[src/rtl/display_pkg.sv]
// Shared display types and constants for the VGA pixel pipeline.
// Screen-state encoding and the 12-bit colour layout live here.
package display_pkg;

  localparam int H_RES   = 640;
  localparam int V_RES   = 480;
  localparam int COORD_W = 10;

  typedef struct packed {
    logic [3:0] r;
    logic [3:0] g;
    logic [3:0] b;
  } rgb_t;

  typedef enum logic [1:0] {
    ATTRACT = 2'd0,
    ARMED   = 2'd1,
    PLAY    = 2'd2,
    LEAVING = 2'd3
  } screen_state_t;

  // The game owns the screen from PLAY until the frame boundary that ends LEAVING.
  function automatic logic is_game_state(screen_state_t s);
    return (s == PLAY) || (s == LEAVING);
  endfunction

endpackage

[src/rtl/start_screen_ctrl_if.sv]
// Pixel-stream bundle between the timing/text/game sources and the start-screen stage.
// The slave modport is the start-screen controller; master is whoever drives the pixel stream.
interface start_screen_ctrl_if;
  import display_pkg::*;

  logic [COORD_W-1:0] sx;
  logic [COORD_W-1:0] sy;
  logic               de;
  logic               hsync;
  logic               vsync;
  logic               frame;
  logic               text_pixel;
  logic [11:0]        game_rgb;
  logic               start_btn;
  logic               game_over;
  logic [COORD_W-1:0] text_x;
  logic [COORD_W-1:0] text_y;
  logic               game_active;
  logic [11:0]        vga_rgb;
  logic               vga_hsync;
  logic               vga_vsync;

  modport slave (
    input  sx, sy, de, hsync, vsync, frame, text_pixel, game_rgb, start_btn, game_over,
    output text_x, text_y, game_active, vga_rgb, vga_hsync, vga_vsync
  );

  modport master (
    output sx, sy, de, hsync, vsync, frame, text_pixel, game_rgb, start_btn, game_over,
    input  text_x, text_y, game_active, vga_rgb, vga_hsync, vga_vsync
  );

endinterface

[src/rtl/start_screen_ctrl_btn_sync.sv]
// Two-flop synchroniser for an asynchronous push button, with a registered
// one-cycle rising-edge pulse (input edge to pulse: 3 clocks).
module btn_sync (
  input  logic clk_pix,
  input  logic rst_pix,
  input  logic async_in,
  output logic level,
  output logic rise
);

  logic meta_q, meta_d;
  logic sync_q, sync_d;
  logic prev_q, prev_d;
  logic rise_q, rise_d;

  always_comb begin
    meta_d = async_in;
    sync_d = meta_q;
    prev_d = sync_q;
    rise_d = sync_q & ~prev_q;
  end

  always_ff @(posedge clk_pix or posedge rst_pix) begin
    if (rst_pix) begin
      meta_q <= 1'b0;
      sync_q <= 1'b0;
      prev_q <= 1'b0;
      rise_q <= 1'b0;
    end else begin
      meta_q <= meta_d;
      sync_q <= sync_d;
      prev_q <= prev_d;
      rise_q <= rise_d;
    end
  end

  assign level = sync_q;
  assign rise  = rise_q;

endmodule

[src/rtl/start_screen_ctrl.sv]
// Start-screen stage: blinking "PRESS START" attract screen, hand-over to the game
// on frame boundaries, and a single register stage driving colour and syncs to the pins.
module start_screen_ctrl
  import display_pkg::*;
#(
  parameter logic [COORD_W-1:0] TEXT_X       = 10'd285,
  parameter logic [COORD_W-1:0] TEXT_Y       = 10'd236,
  parameter int                 BLINK_FRAMES = 30,
  parameter logic [11:0]        FG_RGB       = 12'hFFF,
  parameter logic [11:0]        BG_RGB       = 12'h008
) (
  input logic                clk_pix,
  input logic                rst_pix,
  start_screen_ctrl_if.slave bus
);

  localparam int             CW      = $clog2(BLINK_FRAMES);
  localparam logic [CW-1:0]  CNT_MAX = CW'(BLINK_FRAMES - 1);

  logic start_evt;

  btn_sync u_btn_sync (
    .clk_pix  (clk_pix),
    .rst_pix  (rst_pix),
    .async_in (bus.start_btn),
    .level    (),
    .rise     (start_evt)
  );

  screen_state_t state_q, state_d;
  logic [CW-1:0] blink_cnt_q, blink_cnt_d;
  logic          blink_on_q, blink_on_d;
  rgb_t          rgb_q, rgb_d;
  logic          hsync_q, vsync_q;

  always_comb begin
    state_d = state_q;
    case (state_q)
      ATTRACT: if (start_evt)     state_d = ARMED;
      ARMED:   if (bus.frame)     state_d = PLAY;
      PLAY:    if (bus.game_over) state_d = LEAVING;
      LEAVING: if (bus.frame)     state_d = ATTRACT;
      default:                    state_d = ATTRACT;
    endcase
  end

  // Returning to ATTRACT restarts the blink with the text visible; PLAY freezes it.
  always_comb begin
    blink_cnt_d = blink_cnt_q;
    blink_on_d  = blink_on_q;
    if (bus.frame && state_q == LEAVING) begin
      blink_cnt_d = '0;
      blink_on_d  = 1'b1;
    end else if (bus.frame && state_q != PLAY) begin
      if (blink_cnt_q == CNT_MAX) begin
        blink_cnt_d = '0;
        blink_on_d  = ~blink_on_q;
      end else begin
        blink_cnt_d = blink_cnt_q + 1'b1;
      end
    end
  end

  // Colour uses the next-state values so the frame-pulse pixel already shows the new screen.
  always_comb begin
    rgb_d = '0;
    if (bus.de) begin
      if (is_game_state(state_d)) begin
        rgb_d = bus.game_rgb;
      end else begin
        rgb_d = (bus.text_pixel && blink_on_d) ? FG_RGB : BG_RGB;
      end
    end
  end

  always_ff @(posedge clk_pix or posedge rst_pix) begin
    if (rst_pix) begin
      state_q     <= ATTRACT;
      blink_cnt_q <= '0;
      blink_on_q  <= 1'b1;
      rgb_q       <= '0;
      hsync_q     <= 1'b1;
      vsync_q     <= 1'b1;
    end else begin
      state_q     <= state_d;
      blink_cnt_q <= blink_cnt_d;
      blink_on_q  <= blink_on_d;
      rgb_q       <= rgb_d;
      hsync_q     <= bus.hsync;
      vsync_q     <= bus.vsync;
    end
  end

  assign bus.text_x      = TEXT_X;
  assign bus.text_y      = TEXT_Y;
  assign bus.game_active = is_game_state(state_q);
  assign bus.vga_rgb     = rgb_q;
  assign bus.vga_hsync   = hsync_q;
  assign bus.vga_vsync   = vsync_q;

endmodule

[src/flat_wrapper.sv]
// flat-port wrapper written by rule: the top's interface ports become plain ports
module start_screen_ctrl_flat import display_pkg::*;
#(
  parameter logic [COORD_W-1:0] TEXT_X       = 10'd285,
  parameter logic [COORD_W-1:0] TEXT_Y       = 10'd236,
  parameter int                 BLINK_FRAMES = 30,
  parameter logic [11:0]        FG_RGB       = 12'hFFF,
  parameter logic [11:0]        BG_RGB       = 12'h008
)
  (clk_pix, rst_pix, bus_sx, bus_sy, bus_de, bus_hsync, bus_vsync, bus_frame, bus_text_pixel, bus_game_rgb, bus_start_btn, bus_game_over, bus_text_x, bus_text_y, bus_game_active, bus_vga_rgb, bus_vga_hsync, bus_vga_vsync);
  start_screen_ctrl_if bus_i ();
  input logic clk_pix;
  input logic rst_pix;
  input wire logic [$bits(bus_i.sx)-1:0] bus_sx;
  input wire logic [$bits(bus_i.sy)-1:0] bus_sy;
  input wire logic [$bits(bus_i.de)-1:0] bus_de;
  input wire logic [$bits(bus_i.hsync)-1:0] bus_hsync;
  input wire logic [$bits(bus_i.vsync)-1:0] bus_vsync;
  input wire logic [$bits(bus_i.frame)-1:0] bus_frame;
  input wire logic [$bits(bus_i.text_pixel)-1:0] bus_text_pixel;
  input wire logic [$bits(bus_i.game_rgb)-1:0] bus_game_rgb;
  input wire logic [$bits(bus_i.start_btn)-1:0] bus_start_btn;
  input wire logic [$bits(bus_i.game_over)-1:0] bus_game_over;
  output wire logic [$bits(bus_i.text_x)-1:0] bus_text_x;
  output wire logic [$bits(bus_i.text_y)-1:0] bus_text_y;
  output wire logic [$bits(bus_i.game_active)-1:0] bus_game_active;
  output wire logic [$bits(bus_i.vga_rgb)-1:0] bus_vga_rgb;
  output wire logic [$bits(bus_i.vga_hsync)-1:0] bus_vga_hsync;
  output wire logic [$bits(bus_i.vga_vsync)-1:0] bus_vga_vsync;
  assign bus_i.sx = bus_sx;
  assign bus_i.sy = bus_sy;
  assign bus_i.de = bus_de;
  assign bus_i.hsync = bus_hsync;
  assign bus_i.vsync = bus_vsync;
  assign bus_i.frame = bus_frame;
  assign bus_i.text_pixel = bus_text_pixel;
  assign bus_i.game_rgb = bus_game_rgb;
  assign bus_i.start_btn = bus_start_btn;
  assign bus_i.game_over = bus_game_over;
  assign bus_text_x = bus_i.text_x;
  assign bus_text_y = bus_i.text_y;
  assign bus_game_active = bus_i.game_active;
  assign bus_vga_rgb = bus_i.vga_rgb;
  assign bus_vga_hsync = bus_i.vga_hsync;
  assign bus_vga_vsync = bus_i.vga_vsync;
  start_screen_ctrl #(.TEXT_X(TEXT_X), .TEXT_Y(TEXT_Y), .BLINK_FRAMES(BLINK_FRAMES), .FG_RGB(FG_RGB), .BG_RGB(BG_RGB)) u_core (.clk_pix(clk_pix), .rst_pix(rst_pix), .bus(bus_i));
endmodule
[config.mk]
export PLATFORM = asap7
export DESIGN_NAME = start_screen_ctrl_flat
export DESIGN_NICKNAME = d
export VERILOG_FILES = /design/src/rtl/display_pkg.sv /design/src/rtl/start_screen_ctrl_if.sv /design/src/rtl/start_screen_ctrl_btn_sync.sv /design/src/rtl/start_screen_ctrl.sv /design/src/flat_wrapper.sv
export SDC_FILE = /design/constraint.sdc
export NUM_CORES = 1
export LEC_CHECK = 0
export BUFFER_PORTS_ARGS = -buffer_cell BUFx2_ASAP7_75t_R
export CELL_PAD_IN_SITES_DETAIL_PLACEMENT = 1
export CELL_PAD_IN_SITES_GLOBAL_PLACEMENT = 2
export CORE_UTILIZATION = 25
export CORNER = BC
export CTS_BUF_LIST = BUFx8_ASAP7_75t_R
export DETAILED_ROUTE_END_ITERATION = 8
export GPL_ROUTABILITY_DRIVEN = 1
export PLACE_DENSITY = 0.81
export SLEW_MARGIN = 20
export SYNTH_ARGS = -nofsm -noshare
export SYNTH_HDL_FRONTEND = slang
export SYNTH_HIERARCHICAL = 1
export SYNTH_MINIMUM_KEEP_SIZE = 0
export SYNTH_SLANG_ARGS = --single-unit
export TNS_END_PERCENT = 10
[constraint.sdc]
# times in ps, capacitances in fF
create_clock -name clk_pix -period 220 [get_ports clk_pix]
set_input_delay 11 -clock clk_pix [delete_from_list [all_inputs] [get_ports clk_pix]]
set_output_delay 11 -clock clk_pix [all_outputs]
set_load 10 [all_outputs]
# After elaboration in Yosys (flattened, before gate mapping)
# Cells that the tools add are included.
# op_classes
addsub	1
eq_ne	7
muxes	14
bitwise_logic	3
n_reduce_logical	7
# op_table
op	count
$mux 12	3
$mux 5	3
$eq 2x2->1 const B	4
$mux 2	4
$pmux 2 s4	1
$add 5x1->5 const B	1
$eq 5x5->1 const B	1
$logic_and 1x1->1	3
$mux 1	3
$eq 2x1->1 const B	1
$logic_not 2->1	1
$logic_or 1x1->1	2
$ne 2x2->1 const B	1
$not 1->1	2
$reduce_bool 2->1	1
$and 1x1->1	1
# totals
ff_bits	26
output_inout_bits	35
wordCells	44

# Logic depth before layout (Yosys ltp)
# Gate-level depths: netlist (run 1).
# logic_depth
ltp_word	8
mapped_depth	5
ltp_nobuf	4

# Hierarchy
# Netlist (run 1), hierarchy kept.
# modules_own_cells
module	n_inst	cells_per_inst	area_per_inst_um2
start_screen_ctrl	1	135	18.867
btn_sync	1	10	1.925

# Least setup slack after synthesis (run 1)
# Ideal clock, no wire load.
# synth_timing
path_kind	register to register
start	register u_core.state_q[1]
end	register u_core.rgb_q (netlist bit u_core/bus.vga_rgb[1])
setup_time_ps	14.7
t_arrival_ps	173.3
required_time_ps	205.3
path_slack_ps	31.9
path_stages_with_launch	6
synth_period_minus_slack_ps	188.1
cell_sequence	DFFASRHQNx1 INVx5 AO211x2 OA211x2 BUFx6f OA31x2
# synth_lines
item	line_no	rtl
from (decl)	start_screen_ctrl.sv:30	screen_state_t state_q, state_d;
from (signal assigned)	start_screen_ctrl.sv:85	state_q <= state_d;
to (signal assigned)	start_screen_ctrl.sv:88	rgb_q <= rgb_d;
to (decl)	start_screen_ctrl.sv:33	rgb_t rgb_q, rgb_d;

==> results of run 1 <==
==> registers in the layout, indices dropped and copies added, names as in the netlist <==
signal and count:
u_core/bus.vga_hsync 1, u_core/u_btn_sync/rise 1, u_core/bus.vga_vsync 1, u_core/blink_cnt_q 5
u_core/u_btn_sync/prev_q 1, u_core/u_btn_sync/meta_q 1, u_core/blink_on_q 1, u_core/u_btn_sync/level 1
u_core/bus.vga_rgb 12, u_core/state_q 2
==> layout make-up <==
cell class / instances / area [µm²] / share of cell area
inverter: 29 / 1.385 / 0.05008
clock buffer: 3 / 0.5249 / 0.01898
tap: 66 / 1.925 / 0.06958
multi-input combinational: 62 / 7.480 / 0.2704
tie: 46 / 2.012 / 0.07275
sequential: 26 / 9.856 / 0.3564
timing repair buffer: 60 / 4.403 / 0.1592
clock inverter: 1 / 0.07290 / 0.002636
==> critical path, delay by kind of cell, from the launching register on <==
family	cells	cell delay (ps)
buffers and inverters	1	12
AOI/OAI and AO/OA	3	98
DFF	1	66
==> per-layer routing <==
layer  share of wire  GRT usage  vias to the layer above
M7                 0          0                        -
M6                 0          0                        0
M5             0.096    0.02748                        0
M4             0.082    0.01764                       39
M3              0.47    0.08793                       76
M2              0.35    0.07934                      776
M1                 -          -                      571
==> logic make-up after synthesis <==
family | after synthesis | synth area share
DFF | 26 | 0.4741
buffers and inverters | 54 | 0.1599
other | 3 | 0.006311
and+or+nand+nor | 32 | 0.1424
AOI/OAI and AO/OA | 30 | 0.2174
==> through the flow <==
step / hold WS (ps) / std cells / worst slack, ps
5_1_grt: 0.2502 / 293 / 19.11
6_report: 0.04888 / 293 / 24.75
3_3_place_gp: 12.11 / 266 / 28.06
2_1_floorplan: 1.028 / 188 / 31.93
4_1_cts: 0.05835 / 292 / 25.40
3_5_place_dp: 12.11 / 266 / 28.09
==> power breakdown <==
group          switching (mW)  internal, mW
logic                   0.257         0.152
clock network          0.0598        0.0646
registers              0.0410         0.213
==> path summary, 6_finish.rpt <==
| path | from | endpoint | slack (ps) | depth (start not counted) |
|---|---|---|---|---|
| max | u_core/state_q[1]$_DFF_PP0_ | u_core/bus.vga_rgb[5]$_DFF_PP0_ | 25 | 4 |
| min | bus_game_rgb[5] | u_core/bus.vga_rgb[5]$_DFF_PP0_ | 0.05 | 3 |
| max reg2reg | u_core/state_q[1]$_DFF_PP0_ | u_core/bus.vga_rgb[5]$_DFF_PP0_ | 25 | 4 |
| min reg2reg | u_core/u_btn_sync/meta_q$_DFF_PP0_ | u_core/u_btn_sync/level$_DFF_PP0_ | 32 | 1 |
| max in group asynchronous | rst_pix | u_core/bus.vga_rgb[5]$_DFF_PP0_ | 154 | 4 |
| min in group asynchronous | rst_pix | u_core/bus.vga_rgb[4]$_DFF_PP0_ | 8 | 3 |
==> layout by cell type, fill, tap and decap left out, drive strengths merged <==
master / synthesis / final
NAND2: 1 / 1
OR3: 5 / 5
BUF: 25 / 63
AO21: 5 / 5
OR2: 1 / 1
AND2: 7 / 7
OR4: 1 / 1
AOI21: 1 / 1
DFFASRHQN: 26 / 26
TIELO: 1 / 10
OA31: 11 / 11
TIEHI: 2 / 36
OA21: 5 / 5
AO32: 1 / 1
OA211: 6 / 6
AND4: 2 / 2
AND3: 15 / 15
AO211: 1 / 1
INV: 29 / 30
==> results.toml, run 1 <==
[floorplanning]
start_util = 0.2572
die_y_um = 11.12
core_um2 = 80.83
die_area_um2 = 123.6
ios = 76
die_x_um = 11.12
num_rows = 33

[synth]
synth.top_cell.area_share = 0.4741
ys_top_cells_by_area = "DFFASRHQNx1 47%, OA31x2 12%, BUFx2 8.1%"
synth_cell_types = 26
ys_warn_count = 34
synth_seq_cells = 26
synthCells = 145
syn_avg_cell_area_um2 = 0.1434
yosysSeqAreaShare = 0.4741
synth-async-reset-ratio = 1.000
synth_top_cell_by_area = "DFFASRHQNx1"
synthTopCellsByCount = "26 x DFFASRHQNx1, 26 x INVx1, 23 x BUFx2"
synth-main-ff-cell = "DFFASRHQNx1"
syn-cell-area_um2 = 20.79

[clocking]
clockRootBuffer = "BUFx8"
cts_buffer_depth = 2
cts_num_sinks = 26
cts_made_buffers = 3
cts_resized = 0
postCtsSetupBuffers = 0
cts_tree = "done"
postCtsHoldBufs = 22
clk_latency_ps = 35
path_clk_slew_ps = 15
htreeDepth = 1

[global_routing]
grt_pass1_vias = 1486
grt_max_degree = 17
grtUsageTotal = 0.04326
grt_pass1_wl_um = 670
gr-total-overflow = 0

[worst_setup_path]
startpoint_type = "flop"
crit_arrival_ps = 217
worst_path_largest_cell_delay_ps = 66
worstPathRequired_ps = 242
path_max_fanout = 11
path_cells = "INVx5 > AO211x2 > OA211x2 > OA31x2"
crit_path_end_kind = "flop"
critical_path_class = "flop to flop"
critPathSlowestCell = "DFFASRHQNx1"

[flow_run]
cap_viol_max_count = 0

[sta]
max_slew_margin = 0.6848
final.setup.tns_ps = 0
fin_crit_sh = 0.8875
worstMarginPinSlew_ps = 100.9
rsz0062_at_grt = "no"
slew_violations = 0
finalHoldViolCount = 0
fmax_mhz = 5122
setup_viol = 0
skew_ps = 1.936
min_period_ps = 195.2

[route]
drt-initial-drc-count = 45
remaining_drc_errors = 0
drt-pass1-iter-count = 3
ant_nets = 0
wl_m2_um = 147
drt_wl_total_um = 426
m4_length_um = 35
dr_wl_m3_um = 202
vias = 1462
vias_per_cell = 4.990
wl_per_cell_um = 1.454

[placed_design]
dpl_cell_area_um2 = 25.38
hpwl_um = 321.4
portBuffers = 35
globalplace.congestion = 0.5212

[finish]
fillers = 494
syn_to_final_growth_pct = 33.03
fin_util = 0.3422
drive_above_1_share = 0.4493
postLayoutCellArea_um2 = 27.66
nets = 269
antenna_cells = 0

[power_and_ir_drop]
ir_drop_mv = 5.250
power.leakage_nw = 12.07
fin_total_pwr_mw = 0.7869
power.density_nw_per_um2 = 28450

[min_path]
hp-class = "primary input to flop"

[run_status]
status = "finished clean"
No activity file was read; power rests on OpenSTA's default activity.
==> inputs of run 2 (changes only) <==
PLACE_DENSITY = 0.74   (was 0.81)
==> results.toml, run 2 (synthesis results as in run 1) <==
[clocking]
clockRootBuffer = "BUFx8"
postCtsSetupBuffers = 0
cts_tree = "done"
cts_buffer_depth = 2
cts_made_buffers = 3
cts_resized = 0
postCtsHoldBufs = 23
path_clk_slew_ps = 15
htreeDepth = 1
cts_num_sinks = 26
clk_latency_ps = 36

[worst_setup_path]
worstPathRequired_ps = 242
regToRegSetupSlack_ps = 24
critPathTopFamily = "compound AO/OA/AOI/OAI gates"
reg2reg_depth = 4
worst_path_largest_cell_delay_ps = 66
startpoint_type = "flop"
critical_path_class = "flop to flop"
r2r-start = "u_core/state_q[1]$_DFF_PP0_"
critPathSlowestCell = "DFFASRHQNx1"
crit_path_end_kind = "flop"
path_cells = "INVx5 > AO211x2 > OA211x2 > OA31x2"
path_max_fanout = 11
crit_arrival_ps = 218
r2r-end = "u_core/bus.vga_rgb[0]$_DFF_PP0_"
cp_num_buf_inv = 1

[route]
drt-initial-drc-count = 21
ant_nets = 0
vias = 1419
m4_length_um = 40
drt-pass1-iter-count = 3
dr_wl_m3_um = 182
drt_wl_total_um = 400
wl_m2_um = 154
remaining_drc_errors = 0
vias_per_cell = 4.827
wl_per_cell_um = 1.361

[sta]
setup_viol = 0
min_period_ps = 195.7
fmax_mhz = 5110
final.setup.tns_ps = 0
finalHoldViolCount = 0
rsz0062_at_grt = "no"
slew_violations = 0
fin_crit_sh = 0.8895
skew_ps = 1.866
worstMarginPinSlew_ps = 115.5
max_slew_margin = 0.6392

[finish]
postLayoutCellArea_um2 = 27.73
drive_above_1_share = 0.4518
final_cell_mix = "59 x BUFx2, 36 x TIEHIx1, 26 x INVx1, 26 x DFFASRHQNx1, 15 x AND3x1"
final_common_cell = "BUFx2"
largest_reg_flops = 12
nets = 270
syn_to_final_growth_pct = 33.38
antenna_cells = 0

[min_path]
min_to = "u_core/state_q[0]$_DFF_PP0_"
hp-start = "bus_game_over"
min_path_cells = 4
hp-class = "primary input to flop"

[global_routing]
gr-total-overflow = 0
grt_pass1_vias = 1434
grt_max_degree = 18
grtUsageTotal = 0.04061
grt_pass1_wl_um = 645

[floorplanning]
die_x_um = 11.12
die_area_um2 = 123.6
ios = 76
die_y_um = 11.12
start_util = 0.2572
core_um2 = 80.83
num_rows = 33

[power_and_ir_drop]
power.leakage_nw = 12.12
ir_drop_mv = 8.151
power.density_nw_per_um2 = 28330

[placed_design]
dpl_cell_area_um2 = 25.38
globalplace.congestion = 0.5114
hpwl_um = 308.6
portBuffers = 35

[flow_run]
cap_viol_max_count = 0

[run_status]
status = "finished clean"
==> run 2: changes by cell type in the layout (fill, tap and decap cells not counted) <==
cell and delta:
BUFx2 +1
==> run 2: where the power goes <==
part / switching, mW / internal (mW)
Combinational: 0.256 / 0.152
Sequential: 0.0410 / 0.213
Clock: 0.0589 / 0.0646
Total: 0.356 / 0.430
==> run 2: layout make-up <==
type / instances / area [µm²]
Clock inverter: 1 / 0.07290
Inverter: 29 / 1.385
Tap cell: 66 / 1.925
Clock buffer: 3 / 0.5249
Sequential cell: 26 / 9.856
Fill cell: 510 / 53.10
Tie cell: 46 / 2.012
Timing Repair Buffer: 61 / 4.476
Multi-Input combinational cell: 62 / 7.480
==> run 2: worst max path at each step <==
stage	start	slack, ps	cells past startpoint	to
after floorplan	u_core/state_q[1]$_DFF_PP0_	32	5	u_core/bus.vga_rgb[1]$_DFF_PP0_
after global placement	u_core/state_q[1]$_DFF_PP0_	26	4	u_core/bus.vga_rgb[0]$_DFF_PP0_
after detailed placement	u_core/state_q[1]$_DFF_PP0_	27	4	u_core/bus.vga_rgb[0]$_DFF_PP0_
after CTS	u_core/state_q[1]$_DFF_PP0_	24	4	u_core/bus.vga_rgb[0]$_DFF_PP0_
after global routing	u_core/state_q[1]$_DFF_PP0_	19	4	u_core/bus.vga_rgb[1]$_DFF_PP0_
final	u_core/state_q[1]$_DFF_PP0_	24	4	u_core/bus.vga_rgb[0]$_DFF_PP0_
==> run 2: routing by layer <==
layer / part of all wire / GRT usage
M2: 0.39 / 0.08772
M3: 0.46 / 0.07515
M4: 0.10 / 0.02188
M5: 0.055 / 0.01526
M6: 0 / 0
M7: 0 / 0
==> run 2: metrics by stage <==
stage | cells | util | hold slack [ps] | total power [mW] | setup WS [ps]
4_1_cts | 293 | 0.3422 | 0.5803 | 0.7918 | 24.45
2_1_floorplan | 188 | - | 1.028 | 0.6115 | 31.93
6_report | 294 | 0.3431 | 0.2608 | 0.7855 | 24.31
5_1_grt | 294 | 0.3431 | 0.3513 | 0.8141 | 18.79
3_5_place_dp | 266 | 0.3140 | 12.12 | 0.6596 | 27.35
3_3_place_gp | 266 | 0.3140 | 12.07 | 0.6578 | 25.93
==> run 2: tightest hold or removal path, delay by kind of cell <==
kind,cells,cell delay (ps)
AOI/OAI and AO/OA,2,23
buffers and inverters,2,15
==> inputs of run 3 (changes only) <==
RECOVER_POWER = 100   (was unset)
==> results.toml, run 3 (synthesis results as in run 1) <==
[sta]
final.setup.tns_ps = 0
fmax_mhz = 5118
slew_violations = 0
timing.hold.ws_ps = 0.2839
setup_viol = 0
finalHoldViolCount = 0
skew_ps = 1.768
rsz0062_at_grt = "no"
fin_crit_sh = 0.8880
worstMarginPinSlew_ps = 114.8
max_slew_margin = 0.6414
min_period_ps = 195.4

[worst_setup_path]
reg2reg_depth = 4
worstPathRequired_ps = 242
startpoint_type = "flop"
critical_path_class = "flop to flop"
regToRegSetupSlack_ps = 25
r2r-start = "u_core/state_q[1]$_DFF_PP0_"
r2r-end = "u_core/bus.vga_rgb[0]$_DFF_PP0_"
crit_path_end_kind = "flop"
path_max_fanout = 11
crit_arrival_ps = 218

[route]
vias_per_cell = 4.867
remaining_drc_errors = 0
drt_wl_total_um = 404
drt-initial-drc-count = 18
drt-pass1-iter-count = 2
ant_nets = 0
vias = 1431
wl_per_cell_um = 1.374

[clocking]
path_clk_slew_ps = 15
cts_resized = 0
htreeDepth = 1
cts_tree = "done"
clk_latency_ps = 36
cts_num_sinks = 26
clockRootBuffer = "BUFx8"
cts_buffer_depth = 2
cts_made_buffers = 3

[finish]
syn_to_final_growth_pct = 32.96
largest_reg_flops = 12
drive_above_1_share = 0.4474
fillers = 507
final_cell_mix = "60 x BUFx2, 36 x TIEHIx1, 26 x INVx1, 26 x DFFASRHQNx1, 15 x AND3x1"
nets = 270
final_common_cell = "BUFx2"
antenna_cells = 0

[power_and_ir_drop]
switching_share = 0.4535
p_sw_mw = 0.3561
intPower_mw = 0.4291
power.density_nw_per_um2 = 28400
power.leakage_nw = 11.96
clockPowerShare = 0.158
pwr-share-comb = 0.519
pwr-share-seq = 0.323
ir_drop_mv = 8.136

[min_path]
hp-class = "primary input to flop"
hp-start = "bus_game_over"
min_to = "u_core/state_q[0]$_DFF_PP0_"
min_path_cells = 4

[placed_design]
hpwl_um = 308.6
portBuffers = 35
globalplace.congestion = 0.5114

[run_status]
status = "finished clean"

[floorplanning]
die_y_um = 11.12
num_rows = 33
start_util = 0.2572
ios = 76
die_x_um = 11.12
die_area_um2 = 123.6
core_um2 = 80.83

[global_routing]
grt_pass1_vias = 1434
grtUsageTotal = 0.04061
grt_max_degree = 18
grt_pass1_wl_um = 645
gr-total-overflow = 0

[flow_run]
cap_viol_max_count = 0
## run 3: cell types whose count changed in the layout (fill, tap and decap cells not counted)
cell / change
AND2x2: +1
BUFx3: -1
AND2x4: -1
OR3x2: -1
OR3x1: +1
BUFx2: +1
## run 3: power by group through the flow
stage	sequential (mW)	clock [mW]	combinational [mW]
2_1_floorplan	0.252	0	0.360
3_3_place_gp	0.258	0	0.400
3_5_place_dp	0.257	0	0.402
6_report	0.254	0.124	0.408
5_1_grt	0.257	0.132	0.424
4_1_cts	0.254	0.127	0.411
## run 3: area by class of cell
type                    count  area [µm²]  area share
multi-input cells          62       7.407      0.2679
repair buffers             61       4.461      0.1614
clock inverters             1     0.07290    0.002637
inverters                  29       1.385     0.05011
clock buffers               3      0.5249     0.01899
well taps                  66       1.925     0.06962
flip-flops and latches     26       9.856      0.3565
tie cells                  46       2.012     0.07278
## run 3: worst max-delay path by stage
stage	start	slack [ps]	to	depth (start not counted)
after floorplan	u_core/state_q[1]$_DFF_PP0_	32	u_core/bus.vga_rgb[1]$_DFF_PP0_	5
final	u_core/state_q[1]$_DFF_PP0_	25	u_core/bus.vga_rgb[0]$_DFF_PP0_	4
after global placement	u_core/state_q[1]$_DFF_PP0_	26	u_core/bus.vga_rgb[0]$_DFF_PP0_	4
after CTS	u_core/state_q[1]$_DFF_PP0_	24	u_core/bus.vga_rgb[0]$_DFF_PP0_	4
after detailed placement	u_core/state_q[1]$_DFF_PP0_	27	u_core/bus.vga_rgb[0]$_DFF_PP0_	4
after global routing	u_core/state_q[1]$_DFF_PP0_	19	u_core/bus.vga_rgb[1]$_DFF_PP0_	4
## run 3: metrics by stage
stage | cell area [µm²] | cells | setup WS (ps) | utilization | power [mW]
floorplan | 22.67 | 188 | 31.93 | - | 0.6115
global placement | 25.38 | 266 | 25.93 | 0.3140 | 0.6578
detailed placement | 25.38 | 266 | 27.35 | 0.3140 | 0.6596
CTS | 27.66 | 293 | 24.45 | 0.3422 | 0.7918
global route | 27.64 | 294 | 18.79 | 0.3420 | 0.8133
finish | 27.64 | 294 | 24.63 | 0.3420 | 0.7852
## run 3: routing by layer
metal,vias up,routed length (µm),GRT usage
M5,0,22,0.01526
M3,73,184,0.07515
M1,573,-,-
M7,-,0,0
M6,0,0,0
M4,31,41,0.02188
M2,754,155,0.08772
## run 3: timing repair
| item | CTS | global route |
|---|---|---|
| setup buffers | 0 | 0 |
| hold buffers | 23 | 1 |
| endpoints found under the hold margin | 17 | 1 |
## run 3: critical path, cell delays in order, from the launching register on
cell and delay (ps):
DFFASRHQNx1 66, INVx5 12, AO211x2 28, OA211x2 39, OA31x2 31
